## src/rtl/mem_port_arbiter.sv

```systemverilog
// Sequencing arbiter sharing one single-port instruction/data memory between
// the instruction fetch requester and the load/store requester. Each
// transaction runs IDLE (grant) -> ACCESS (MEM_LATENCY cycles) -> RESP (one
// cycle). Data has priority, but only until MAX_DATA_STREAK consecutive data
// grants have gone by while fetch was waiting.
module mem_port_arbiter #(
  parameter int AWIDTH          = 32,
  parameter int DWIDTH          = 32,
  parameter int MEM_LATENCY     = 1,
  parameter int MAX_DATA_STREAK = 4
) (
  input  logic              clk,
  input  logic              rst,
  input  logic              if_req_i,
  input  logic [AWIDTH-1:0] if_addr_i,
  output logic              if_gnt_o,
  output logic              if_rvalid_o,
  output logic [DWIDTH-1:0] if_rdata_o,
  input  logic              d_req_i,
  input  logic              d_we_i,
  input  logic [AWIDTH-1:0] d_addr_i,
  input  logic [DWIDTH-1:0] d_wdata_i,
  input  logic [2:0]        d_funct3_i,
  output logic              d_gnt_o,
  output logic              d_rvalid_o,
  output logic [DWIDTH-1:0] d_rdata_o,
  output logic [AWIDTH-1:0] mem_addr_o,
  output logic [DWIDTH-1:0] mem_data_o,
  output logic              mem_read_en_o,
  output logic              mem_write_en_o,
  output logic [2:0]        mem_funct3_o,
  input  logic [DWIDTH-1:0] mem_data_i,
  output logic              busy_o
);

  typedef enum logic [1:0] {IDLE, ACCESS, RESP} state_t;

  localparam int CW = (MEM_LATENCY > 1) ? $clog2(MEM_LATENCY) : 1;
  localparam int SW = $clog2(MAX_DATA_STREAK + 1);
  localparam logic [CW-1:0] CNT_LOAD   = CW'(MEM_LATENCY - 1);
  localparam logic [SW-1:0] STREAK_MAX = SW'(MAX_DATA_STREAK);
  localparam logic [2:0]    F3_WORD    = 3'b010;

  state_t            state_q, state_d;
  logic [CW-1:0]     cnt_q;
  logic [SW-1:0]     streak_q;
  logic              owner_data_q;
  logic              we_q;
  logic [AWIDTH-1:0] addr_q;
  logic [DWIDTH-1:0] wdata_q;
  logic [2:0]        funct3_q;
  logic [DWIDTH-1:0] if_rdata_q, d_rdata_q;
  logic              grant_d, grant_f;
  logic              in_access, last_access;

  assign in_access   = (state_q == ACCESS);
  assign last_access = in_access && (cnt_q == '0);

  // Next-state and grant decision; grants exist only in IDLE.
  always_comb begin
    // NOTE: every signal assigned here gets a default first so no path leaves
    // it unassigned, which would otherwise infer a latch.
    state_d = state_q;
    grant_d = 1'b0;
    grant_f = 1'b0;
    case (state_q)
      IDLE: begin
        if (d_req_i && (!if_req_i || streak_q != STREAK_MAX)) grant_d = 1'b1;
        else if (if_req_i)                                     grant_f = 1'b1;
        if (grant_d || grant_f) state_d = ACCESS;
      end
      ACCESS:  if (cnt_q == '0) state_d = RESP;
      RESP:    state_d = IDLE;
      default: state_d = IDLE;
    endcase
  end

  // State register.
  always_ff @(posedge clk) begin
    // NOTE: sequential state uses non-blocking assignments so every register
    // samples pre-edge values, independent of block evaluation order.
    if (rst) state_q <= IDLE;
    else     state_q <= state_d;
  end

  // Transaction latch, latency counter, response data and data-streak counter.
  always_ff @(posedge clk) begin
    if (rst) begin
      cnt_q        <= '0;
      streak_q     <= '0;
      owner_data_q <= 1'b0;
      we_q         <= 1'b0;
      addr_q       <= '0;
      wdata_q      <= '0;
      funct3_q     <= F3_WORD;
      if_rdata_q   <= '0;
      d_rdata_q    <= '0;
    end else begin
      if (grant_d) begin
        owner_data_q <= 1'b1;
        we_q         <= d_we_i;
        addr_q       <= d_addr_i;
        wdata_q      <= d_wdata_i;
        funct3_q     <= d_funct3_i;
        cnt_q        <= CNT_LOAD;
        if (!if_req_i)                   streak_q <= '0;
        else if (streak_q != STREAK_MAX) streak_q <= streak_q + 1'b1;
      end else if (grant_f) begin
        owner_data_q <= 1'b0;
        we_q         <= 1'b0;
        addr_q       <= if_addr_i;
        wdata_q      <= '0;
        funct3_q     <= F3_WORD;
        cnt_q        <= CNT_LOAD;
        streak_q     <= '0;
      end else if (in_access && cnt_q != '0) begin
        cnt_q <= cnt_q - 1'b1;
      end

      if (last_access) begin
        if (owner_data_q) d_rdata_q  <= we_q ? '0 : mem_data_i;
        else              if_rdata_q <= mem_data_i;
      end
    end
  end

  // Memory port is driven only during ACCESS; idle values otherwise.
  assign mem_addr_o     = in_access ? addr_q   : '0;
  assign mem_data_o     = in_access ? wdata_q  : '0;
  assign mem_funct3_o   = in_access ? funct3_q : F3_WORD;
  assign mem_read_en_o  = in_access && !we_q;
  assign mem_write_en_o = in_access && we_q && (cnt_q == CNT_LOAD);

  assign if_gnt_o    = grant_f;
  assign d_gnt_o     = grant_d;
  assign if_rvalid_o = (state_q == RESP) && !owner_data_q;
  assign d_rvalid_o  = (state_q == RESP) && owner_data_q;
  assign if_rdata_o  = if_rdata_q;
  assign d_rdata_o   = d_rdata_q;
  assign busy_o      = (state_q != IDLE);

endmodule

```

## config.mk

```make
export PLATFORM = asap7
export DESIGN_NAME = mem_port_arbiter
export DESIGN_NICKNAME = d
export VERILOG_FILES = /design/src/rtl/mem_port_arbiter.sv
export SDC_FILE = /design/constraint.sdc
export NUM_CORES = 1
export LEC_CHECK = 0
export ABC_AREA = 1
export BUFFER_PORTS_ARGS = -buffer_cell BUFx4_ASAP7_75t_R
export CAP_MARGIN = 25
export CORE_MARGIN = 2
export CORE_UTILIZATION = 47
export CORNER = TC
export CTS_CLUSTER_DIAMETER = 15
export DETAILED_ROUTE_END_ITERATION = 8
export PLACE_DENSITY = 0.76
export SLEW_MARGIN = 0
export SYNTH_ARGS = -nofsm -noshare
export SYNTH_HDL_FRONTEND = slang
export SYNTH_SLANG_ARGS = --single-unit
```

## constraint.sdc

```tcl
# times in ps, capacitances in fF
create_clock -name clk -period 240 [get_ports clk]
set_input_delay 24 -clock clk [delete_from_list [all_inputs] [get_ports clk]]
set_output_delay 24 -clock clk [all_outputs]
set_load 5 [all_outputs]
```

* Yosys cells after proc, flatten, opt, wreduce, memory -nomap -nowiden *
Cells that the tools add are included.
W data, S select, Z words.

storage, ports and cells
  register bits = 139
  latch bits = 0
  RAM bits = 0
  memory bits (read-only) = 0
  logic and storage cells = 68
  memories = 0

cells by class
  $add $sub $neg = 2
  multiply operators = 0
  divide/modulo/power cells = 0
  magnitude comparators = 0
  eq/ne operators = 6
  shift operators = 0
  multiplexer cells = 27
  bitwise operators = 2
  reductions and logical operators = 21

operators by type and width
  operator               count
  $mux W32               7
  $mux W3                7
  $mux W1                10
  $logic_and A1 B1 Y1    8
  $reduce_and A2 Y1      4
  $mux W2                2
  $ne A2 B2 Y1 const B   2
  $pmux W2 S2            1
  $reduce_bool A2 Y1     2
  $add A3 B1 Y3 const B  1
  $logic_not A1 Y1       3
  $ne A3 B2 Y1 const B   1
  $ne A3 B3 Y1 const B   1
  $reduce_or A3 Y1       1
  $eq A2 B1 Y1 const B   1
  $eq A2 B2 Y1 const B   1
  $logic_not A2 Y1       1
  $logic_or A1 B1 Y1     2
  $not A1 Y1             2
  $sub A1 B1 Y1 const B  1

* Logic depth before layout (Yosys ltp) *
Gate-level depths: netlist of run 1.

  depth in word-level cells = 8
  mapped depth = 9
  depth with buffers taken out = 7

* Worst setup path after synthesis of run 1 *
Ideal clock, no wire load.

  kind = reg2reg
  start = register streak_q[0]
  end = register addr_q[5]
  setup time = 20.9 ps
  arrival = 236.0 ps
  setup slack = -16.9 ps
  stages on the path, launching flop included = 9
  path buffers = 3
  path through = DFFHQNx1 > NAND2x1 > OAI21x1 > BUFx6f > AOI21x1 > BUFx3 > BUFx4f > OAI21x1 > AOI21x1

on the way
  longest elaborated chain between the ends = 7
  elaborated cells on any way between the ends = 11
  classes of those cells = 1 x eq/ne; 7 x mux; 3 x reduce/logical

ends and longest elaborated chain
  element                                                line  RTL
  start, declared                                        46    logic [SW-1:0] streak_q;
  start signal, assigned                                 107   else if (streak_q != STREAK_MAX) streak_q <= streak_q + 1'b1;
  $ne A3 B3 Y1 (*)                                       68    if (d_req_i && (!if_req_i || streak_q != STREAK_MAX)) grant_d = 1'b1;
  $logic_or A1 B1 Y1 (*)                                 68
  $logic_and A1 B1 Y1 (*)                                68
  $mux W1                                                68
  $mux W1 (2 in a row)                                   66    case (state_q)
  $mux W32 / $reduce_bool A2 Y1 (equally long branches)  n/a
  end signal, assigned                                   102   addr_q <= d_addr_i;
  end signal, assigned                                   111   addr_q <= if_addr_i;
  end, declared                                          49    logic [AWIDTH-1:0] addr_q;

Mark *: on every way between the ends. The rest lies on a longest branch, timed or not. The select of a mux whose other input is x is not followed.
A chain may end at the register's enable or synchronous reset.

* Worst setup path in the final report of run 1 *
  start = register state_q[0]
  end = output mem_data_o[11]

on the way
  longest elaborated chain between the ends = 2

ends and longest elaborated chain
  element                 line  RTL
  start, declared         44    state_t state_q, state_d;
  start signal, assigned  83    else state_q <= state_d;
  $eq A2 B1 Y1            56    assign in_access = (state_q == ACCESS);
  $mux W32                129   assign mem_data_o = in_access ? wdata_q : '0;
  end, declared           28    output logic [DWIDTH-1:0] mem_data_o,

Every way passes these cells.

==> impl_metrics.ini, run 1 <==
[setup_path]
r2r_setup_slack_ps = -43
arrival_ps = 276
worst-endpoint-required_ps = 216
timing.critical_path.fanout_max = 7
worst_setup_path_start_kind = flip-flop
r2r_depth = 10
timing_worst_setup_path_type = reg2out
rr_startpoint = streak_q[2]
r2r-end = state_q[0]
endpoint_kind = output pin

[clock_network]
ctsRootBufferMaster = BUFx4_ASAP7_75t_R
clk_pin_slew_ps = 16
clock-sinks = 139
clk_path_buf_depth = 2
clock_latency_ps = 84
tritoncts = built
cts_h_tree_depth = 4
cts_inserted_buffers = 17

[yosys]
synth-warning-count = 1
synth_nets = 972
synth.cell_area_um2 = 105.7
syn-instance-count = 836
synth-xor-area-share_pct = 0.1517
synth-compound-area-share_pct = 28.68
synth_sequential_area_ratio_pct = 38.34
synthesis.area_per_instance_um2 = 0.1264
yosysUniqueCellTypes = 25
synth_simple_gate_area_share_pct = 21.01
combinational_family_with_the_most_area_after_synthesis = compound AO/OA/AOI/OAI gates
synth_adder_area_share_pct = 0
synth.ff_latch_count = 139

[global_routing]
globalRouteTotalUtil_pct = 10.52
grt_use_m3_pct = 20.68
maximum_number_of_pins_on_one_net_before_global_route_repair = 71
busiest_layer_in_global_routing = M2
grt_pass1_vias = 8741
globalRoutem4Util_pct = 4.693
groute.layer.m2.usage_pct = 21.90
leftover_overflow_at_the_end_of_global_routing = 0
grt_first_pass_wirelength_mm = 4.887

[sta]
min_period_ps = 299.8
fin_crit_sh_pct = 124.9
final-setup-viol-count = 161
final_max_slew_viol_count = 0
max_slew.worst_pin.slew_ps = 171.7
timing_hold_violations_final = 0
maxSlewHeadroom_pct = 46.36
post-route-worst-setup-slack_ps = -59.77
setup_tns_ps = -6251
clock-skew-final_ps = 5.496
rsz_0062_raised_after_global_routing = yes
timing.hold.ws_ps = 4.689
fmax_ghz = 3.336

[route]
drt_first_pass_iters = 4
drc = 0
ant_nets = 0
wire_per_inst_um = 2.225
detail_route.vias_per_cell = 6.290
dr_total_vias = 9233
drt_iter0_drc = 108
postRouteWirelength_mm = 3.267

[die]
chipWidth_um = 19.00
ios = 274
fp.dieH_um = 19.00
design.core.area_um2 = 217.3
initial_core_util_pct = 48.64
die_area_um2 = 360.8
placement_rows = 54

[placement]
routabilityCongestion = 0.5521
detailed_place_hpwl_mm = 2.022
placedCellCount = 1193
buffer_ports.inserted = 273
pre_cts_slack_ps = -9.740

[pwr]
power_per_cell_area_nw_per_um2 = 13200
p_leak_nw = 178.5
ir_drop_mv = 5.319

[final_layout]
postLayoutCoreUtil_pct = 79.42
mostFrequentLayoutCells = BUFx4_ASAP7_75t_R, BUFx2_ASAP7_75t_R, INVx1_ASAP7_75t_R
final_nets = 1483
n_antenna_cell = 0
non_filler_cells_in_the_finished_layout = 1468
n_fill_cell = 868
post_route_cells_drive_above_1_share_pct = 58.01
layout_commonest_cell = BUFx4_ASAP7_75t_R
area_delta_synth_final_pct = 63.27

[job]
drv.max_cap_violation_count = 0

[min_path]
worst_hold_path.endpoint = addr_q[20]
min_path_cells = 5
hp-class = in2reg
worst_hold_startpoint = if_addr_i[20]

[status]
failing_checks = negative setup slack
outcome = finished, violations left
[registers in the layout (all words and copies together) (netlist names)]
signal / count
cnt_q: 1
streak_q: 3
wdata_q: 32
addr_q: 32
owner_data_q: 1
funct3_q: 3
if_rdata_o: 32
we_q: 1
d_rdata_o: 32
state_q: 2
[area by class of cell]
cell class	count	area (um^2)	area share, %
sequential	139	40.53	23.49
clock buffer	23	5.030	2.915
multi-input combinational	462	55.97	32.43
tap	108	3.149	1.825
timing repair buffer	555	59.19	34.30
inverter	172	7.669	4.444
clock inverter	9	1.035	0.5998
[routing by layer]
| metal | vias to the layer above | wire length [um] | part of all wire, % |
|---|---|---|---|
| M1 | 3649 | - | - |
| M2 | 4868 | 1182 | 36 |
| M3 | 544 | 1566 | 48 |
| M4 | 172 | 328 | 10 |
| M5 | 0 | 189 | 5.8 |
| M6 | 0 | 0 | 0 |
| M7 | - | 0 | 0 |
[Yosys cell counts]
cell / instances / area, um^2
AND2x2_ASAP7_75t_R: 69 / 6.036
AND3x1_ASAP7_75t_R: 7 / 0.6124
AND4x1_ASAP7_75t_R: 1 / 0.1021
AO21x1_ASAP7_75t_R: 1 / 0.08748
AOI211x1_ASAP7_75t_R: 63 / 11.02
AOI21x1_ASAP7_75t_R: 69 / 8.048
AOI22x1_ASAP7_75t_R: 1 / 0.1458
BUFx2_ASAP7_75t_R: 48 / 3.499
BUFx3_ASAP7_75t_R: 10 / 0.8748
BUFx4_ASAP7_75t_R: 2 / 0.2041
BUFx4f_ASAP7_75t_R: 2 / 0.2333
BUFx6f_ASAP7_75t_R: 1 / 0.1458
DFFHQNx1_ASAP7_75t_R: 139 / 40.53
INVx1_ASAP7_75t_R: 171 / 7.480
INVx2_ASAP7_75t_R: 1 / 0.05832
NAND2x1_ASAP7_75t_R: 4 / 0.3499
NAND2x2_ASAP7_75t_R: 1 / 0.1458
NAND3x1_ASAP7_75t_R: 1 / 0.1604
NOR2x1_ASAP7_75t_R: 105 / 9.185
NOR2x2_ASAP7_75t_R: 1 / 0.1458
NOR3x1_ASAP7_75t_R: 33 / 5.293
OA21x2_ASAP7_75t_R: 69 / 7.042
OAI21x1_ASAP7_75t_R: 34 / 3.966
OR2x2_ASAP7_75t_R: 2 / 0.1750
XOR2x2_ASAP7_75t_R: 1 / 0.1604
[cells by family (layout without fill, tap and decap cells)]
| logic type | after synthesis | after routing |
|---|---|---|
| AOI/OAI and AO/OA | 237 | 237 |
| DFF | 139 | 139 |
| buffers and inverters | 235 | 759 |
| and+or+nand+nor | 224 | 224 |
| xor gates and xnor gates | 1 | 1 |
[worst max-delay path by stage]
stage,slack (ps),cells after the start,end,from
after global routing,-73,6,mem_data_o[11],state_q[0]
final,-60,6,mem_data_o[11],state_q[0]
after detailed placement,-10,8,cnt_q,streak_q[2]
after CTS,-58,6,mem_data_o[19],state_q[0]
after floorplan,-5,8,addr_q[5],streak_q[1]
after global placement,-5,8,cnt_q,streak_q[2]
[where the power goes]
part           leakage (nW)  internal [mW]  switching, mW
Combinational           139          0.363          0.357
Sequential             31.1          0.766         0.0302
Clock                  8.61          0.460          0.301
Total                   178           1.59          0.689
[metrics by stage]
| stage | power, mW | instance area [um^2] |
|---|---|---|
| 6_report | 2.278 | 172.6 |
| 5_1_grt | 2.332 | 172.6 |
| 4_1_cts | 2.248 | 168.6 |
| 3_5_place_dp | 1.342 | 137.1 |
| 3_3_place_gp | 1.339 | 137.1 |
| 2_1_floorplan | 1.176 | 106.6 |
[critical path: stages (launching register included)]
cell,delay [ps]
DFFHQNx1_ASAP7_75t_R,54
BUFx3_ASAP7_75t_R,25
NOR2x2_ASAP7_75t_R,21
INVx4_ASAP7_75t_R,23
BUFx6f_ASAP7_75t_R,28
NOR2x1_ASAP7_75t_R,15
BUFx6f_ASAP7_75t_R,22
[timing repair]
| action | CTS | global route |
|---|---|---|
| setup endpoints to repair | 169 | 208 |
| cloned | 18 | 1 |
| setup buffers | 16 | 11 |
| hold buffers | 198 | 2 |
| endpoints found under the hold margin | 132 | 2 |
| pin swaps | 21 | 34 |
| resized for setup | 195 | 57 |
Power figures use the tool's default switching activity.
==> run 2, diff against run 1 <==
--- a/config.mk
+++ b/config.mk
@@ -13,7 +13,7 @@
 export CORNER = TC
 export CTS_CLUSTER_DIAMETER = 15
 export DETAILED_ROUTE_END_ITERATION = 8
-export PLACE_DENSITY = 0.76
+export PLACE_DENSITY_LB_ADDON = 0.25
 export SLEW_MARGIN = 0
 export SYNTH_ARGS = -nofsm -noshare
 export SYNTH_HDL_FRONTEND = slang
==> impl_metrics.ini, run 2 (synthesis gave the netlist of run 1 again) <==
[status]
failing_checks = negative setup slack
outcome = finished, violations left

[final_layout]
multi_input_comb_area_um2 = 55.90
mostFrequentLayoutCells = BUFx4_ASAP7_75t_R, BUFx2_ASAP7_75t_R, INVx1_ASAP7_75t_R
final_nets = 1497
area.sequential_um2 = 40.53
post_route_cells_drive_above_1_share_pct = 58.30
n_fill_cell = 851
n_antenna_cell = 0
area_delta_synth_final_pct = 64.43
layout_commonest_cell = BUFx4_ASAP7_75t_R
postLayoutCoreUtil_pct = 79.99

[route]
dr_total_vias = 9294
drc = 0
drt_first_pass_iters = 3
wire_per_inst_um = 2.186
detail_route.vias_per_cell = 6.271
postRouteWirelength_mm = 3.240
ant_nets = 0
drt_iter0_drc = 158

[die]
initial_core_util_pct = 48.64
die_area_um2 = 360.8
placement_rows = 54
design.core.area_um2 = 217.3
ios = 274
chipWidth_um = 19.00
fp.dieH_um = 19.00

[clock_network]
clock_latency_ps = 83
cts_inserted_buffers = 17
clock-sinks = 139
cts_h_tree_depth = 4
ctsRootBufferMaster = BUFx4_ASAP7_75t_R
clk_path_buf_depth = 2
clk_pin_slew_ps = 16
tritoncts = built

[placement]
detailed_place_hpwl_mm = 2.024
buffer_ports.inserted = 273
routabilityCongestion = 0.5611

[pwr]
power_per_cell_area_nw_per_um2 = 13160
p_leak_nw = 180.3
ir_drop_mv = 6.713

[sta]
maxSlewHeadroom_pct = 65.32
fmax_ghz = 3.249
fin_crit_sh_pct = 128.2
final-setup-viol-count = 156
post-route-worst-setup-slack_ps = -67.74
final_max_slew_viol_count = 0
clock-skew-final_ps = 5.770
max_slew.worst_pin.slew_ps = 111.0
min_period_ps = 307.7
rsz_0062_raised_after_global_routing = yes
timing.hold.ws_ps = 5.393
timing_hold_violations_final = 0

[global_routing]
grt_use_m3_pct = 21.08
leftover_overflow_at_the_end_of_global_routing = 0
grt_pass1_vias = 8976
maximum_number_of_pins_on_one_net_before_global_route_repair = 51
groute.layer.m2.usage_pct = 21.15
globalRouteTotalUtil_pct = 10.58
globalRoutem4Util_pct = 5.335
busiest_layer_in_global_routing = M2
grt_first_pass_wirelength_mm = 4.898

[setup_path]
endpoint_kind = output pin
crit_family = buffers and inverters
cp_slowest_stage_delay_ps = 57
critical-path-slowest-cell = DFFHQNx1_ASAP7_75t_R
worst-path-buf-inv = 3
worst_setup_path_start_kind = flip-flop
crit_path_cell_trace = INVx2, NOR2x2, BUFx12f, AND2x2, BUFx4
timing.critical_path.fanout_max = 35
arrival_ps = 284
timing_worst_setup_path_type = reg2out
worst-endpoint-required_ps = 216

[job]
drv.max_cap_violation_count = 0

[min_path]
hp-class = in2reg
[run 2: cell types whose count changed in the layout (fill, tap and decap cells not counted), sizes merged]
cell  before  now
BUF      578  592
[run 2: metal layers]
layer	up-vias	wire, um
M1	3678	-
M3	577	1563
M6	0	0
M5	0	201
M2	4864	1119
M4	175	356
M7	-	0
[run 2: area by class of cell]
type | instances | area share, %
inverter | 172 | 4.412
multi-input combinational | 462 | 32.16
clock buffer | 23 | 2.844
clock inverter | 9 | 0.6040
timing repair buffer | 569 | 34.85
sequential | 139 | 23.32
tap | 108 | 1.812
[run 2: what timing repair did]
action | in CTS | in global routing
hold endpoints to repair | 136 | 5
resized for setup | 187 | 76
cloned | 15 | 0
pin swaps | 36 | 27
hold buffers | 199 | 5
setup endpoints to repair | 131 | 177
setup buffers | 26 | 14
[run 2: worst reg2reg max path: cells and delay by family (launching register included)]
family / cells / stage delay, ps
compound gates: 2 / 34
buf+inv: 6 / 140
flops: 1 / 64
simple gates: 2 / 28
[run 2: worst paths after layout]
| kind | end | startpoint | slack (ps) | cells past startpoint |
|---|---|---|---|---|
| max | mem_addr_o[3] | state_q[1] | -68 | 5 |
| min | addr_q[23] | if_addr_i[23] | 5 | 5 |
| max reg2reg | funct3_q[2] | state_q[0] | -39 | 10 |
| min reg2reg | funct3_q[1] | funct3_q[1] | 58 | 1 |
[run 2: per-stage QoR]
stage	TNS [ps]	power [mW]	area (um^2)	setup slack [ps]	std cells
after floorplan	-128.7	1.176	106.6	-5.065	836
after detailed placement	-111.8	1.338	137.1	-5.992	1199
final	-6524	2.288	173.8	-67.74	1482
after global routing	-8361	2.345	173.8	-81.37	1482
after CTS	-6002	2.241	168.6	-61.24	1471
after global placement	-28.69	1.336	137.1	-2.456	1199
[run 2: power breakdown]
group          leakage (nW)  total, mW  internal, mW  switching (mW)
clock                  8.46      0.756         0.451           0.305
sequential             31.1      0.796         0.766          0.0300
combinational           141      0.736         0.377           0.359
total                   180       2.29          1.59           0.694
==> run 3, diff against run 2 <==
--- a/config.mk
+++ b/config.mk
@@ -11,9 +11,11 @@
 export CORE_MARGIN = 2
 export CORE_UTILIZATION = 47
 export CORNER = TC
+export CTS_BUF_LIST = BUFx16f_ASAP7_75t_R
 export CTS_CLUSTER_DIAMETER = 15
 export DETAILED_ROUTE_END_ITERATION = 8
-export PLACE_DENSITY_LB_ADDON = 0.25
+export MAX_ROUTING_LAYER = M5
+export PLACE_DENSITY = 0.86
 export SLEW_MARGIN = 0
 export SYNTH_ARGS = -nofsm -noshare
 export SYNTH_HDL_FRONTEND = slang
==> impl_metrics.ini, run 3 (synthesis gave the netlist of run 1 again) <==
[setup_path]
r2r_depth = 9
arrival_ps = 253
timing_worst_setup_path_type = reg2out
r2r-end = d_rdata_o[4]
rr_startpoint = state_q[1]
timing.critical_path.fanout_max = 7
worst-endpoint-required_ps = 216
endpoint_kind = output pin
r2r_setup_slack_ps = -34
worst_setup_path_start_kind = flip-flop

[die]
chipWidth_um = 19.00
fp.dieH_um = 19.00
design.core.area_um2 = 217.3
ios = 274
die_area_um2 = 360.8
initial_core_util_pct = 48.64
placement_rows = 54

[sta]
max_slew.worst_pin.slew_ps = 101.1
maxSlewHeadroom_pct = 68.41
min_period_ps = 276.8
clock-skew-final_ps = 14.04
post-route-worst-setup-slack_ps = -36.79
fmax_ghz = 3.613
final-setup-viol-count = 209
rsz_0062_raised_after_global_routing = yes
timing_hold_violations_final = 6
timing.hold.ws_ps = -3.019
fin_crit_sh_pct = 115.3
final_max_slew_viol_count = 0

[clock_network]
clock_latency_ps = 66
clk_path_buf_depth = 2
ctsRootBufferMaster = BUFx16f_ASAP7_75t_R
clk_pin_slew_ps = 12
cts_h_tree_depth = 4
tritoncts = built
cts_inserted_buffers = 17
clock-sinks = 139

[route]
drc = 0
wire_per_inst_um = 2.547
detail_route.vias_per_cell = 6.587
dr_total_vias = 8925
routed-wl-m4_um = 402
m3RoutedLength_mm = 1.653
drt_first_pass_iters = 4
ant_nets = 0
postRouteWirelength_mm = 3.451
m2_length_mm = 1.155
drt_iter0_drc = 112

[pwr]
ir_drop_mv = 8.124
design_power_total_mw = 2.533
power_per_cell_area_nw_per_um2 = 14790
p_leak_nw = 188.5

[min_path]
hp-class = in2reg
worst_hold_startpoint = mem_data_i[20]
worst_hold_path.endpoint = if_rdata_o[20]
min_path_cells = 3

[final_layout]
area_delta_synth_final_pct = 62.00
n_fill_cell = 788
n_antenna_cell = 0
final_nets = 1370
layout_commonest_cell = BUFx4_ASAP7_75t_R
finalInstanceArea_um2 = 171.2
area.sequential_um2 = 40.53
multi_input_comb_area_um2 = 57.65
mostFrequentLayoutCells = BUFx4_ASAP7_75t_R, INVx1_ASAP7_75t_R, DFFHQNx1_ASAP7_75t_R
post_route_cells_drive_above_1_share_pct = 54.77

[placement]
detailed_place_hpwl_mm = 2.126
placed_area_um2 = 138.1
routabilityCongestion = 0.5965
buffer_ports.inserted = 273

[global_routing]
grt_pass1_vias = 8250
globalRoutem4Util_pct = 5.131
grt_first_pass_wirelength_mm = 4.592
globalRouteTotalUtil_pct = 13.03
leftover_overflow_at_the_end_of_global_routing = 0
grt_use_m3_pct = 19.75
groute.layer.m2.usage_pct = 19.50
maximum_number_of_pins_on_one_net_before_global_route_repair = 70
busiest_layer_in_global_routing = M3

[status]
outcome = finished, violations left
failing_checks = negative hold slack, negative setup slack

[job]
drv.max_cap_violation_count = 0
run 3: worst max-delay path: stages (launching register included):
cell	delay, ps
DFFHQNx1_ASAP7_75t_R	57
INVx2_ASAP7_75t_R	18
NOR2x2_ASAP7_75t_R	23
INVx5_ASAP7_75t_R	26
BUFx12f_ASAP7_75t_R	27
NOR2x2_ASAP7_75t_R	13
BUFx6f_ASAP7_75t_R	22
run 3: per-layer routing:
metal | part of all wire [%] | up-vias
M7 | 0 | -
M1 | - | 3424
M5 | 6.9 | 0
M3 | 48 | 607
M6 | 0 | 0
M4 | 12 | 179
M2 | 33 | 4715
run 3: repair_timing:
| item | CTS | global route |
|---|---|---|
| hold buffers | 50 | 2 |
| resized for setup | 152 | 174 |
| pin swaps | 17 | 35 |
| setup buffers | 14 | 28 |
| gates cloned | 10 | 22 |
| hold endpoints to repair | 50 | 2 |
| endpoints found under the setup margin | 92 | 207 |
run 3: worst max-delay path by stage:
stage	end	startpoint	slack (ps)
4_1_cts	mem_data_o[19]	state_q[1]	-32
5_1_grt	mem_data_o[19]	state_q[1]	-49
3_3_place_gp	owner_data_q	streak_q[1]	2
6_report	mem_data_o[19]	state_q[1]	-37
3_5_place_dp	if_rdata_o[17]	state_q[0]	-3
2_1_floorplan	addr_q[5]	streak_q[1]	-5
run 3: cell type report:
cell class                      instances  share of cell area, %
Sequential cell                       139                  23.67
Timing Repair Buffer                  442                  31.43
Multi-Input combinational cell        462                  33.67
Tap cell                              108                  1.839
Clock inverter                          9                 0.5449
Clock buffer                           23                  4.308
Inverter                              172                  4.538
run 3: per-stage QoR:
step | std cells | setup TNS [ps] | hold slack, ps | setup slack, ps | util, %
after CTS | 1308 | -2129 | 0.3289 | -32.34 | 72.78
after global routing | 1355 | -6881 | -1.642 | -48.79 | 78.80
after detailed placement | 1202 | -15.78 | 55.81 | -3.144 | 63.56
after floorplan | 836 | -128.7 | 32.24 | -5.065 | -
after global placement | 1202 | 0 | 54.97 | 1.819 | 63.56
final | 1355 | -4516 | -3.019 | -36.79 | 78.80
run 3: power by group:
group          internal [mW]  leakage, nW  total (mW)  switching, mW
registers              0.770         31.1       0.800         0.0304
clock network          0.668         12.6        1.01          0.343
logic                  0.360          145       0.721          0.361
total                   1.80          189        2.53          0.734
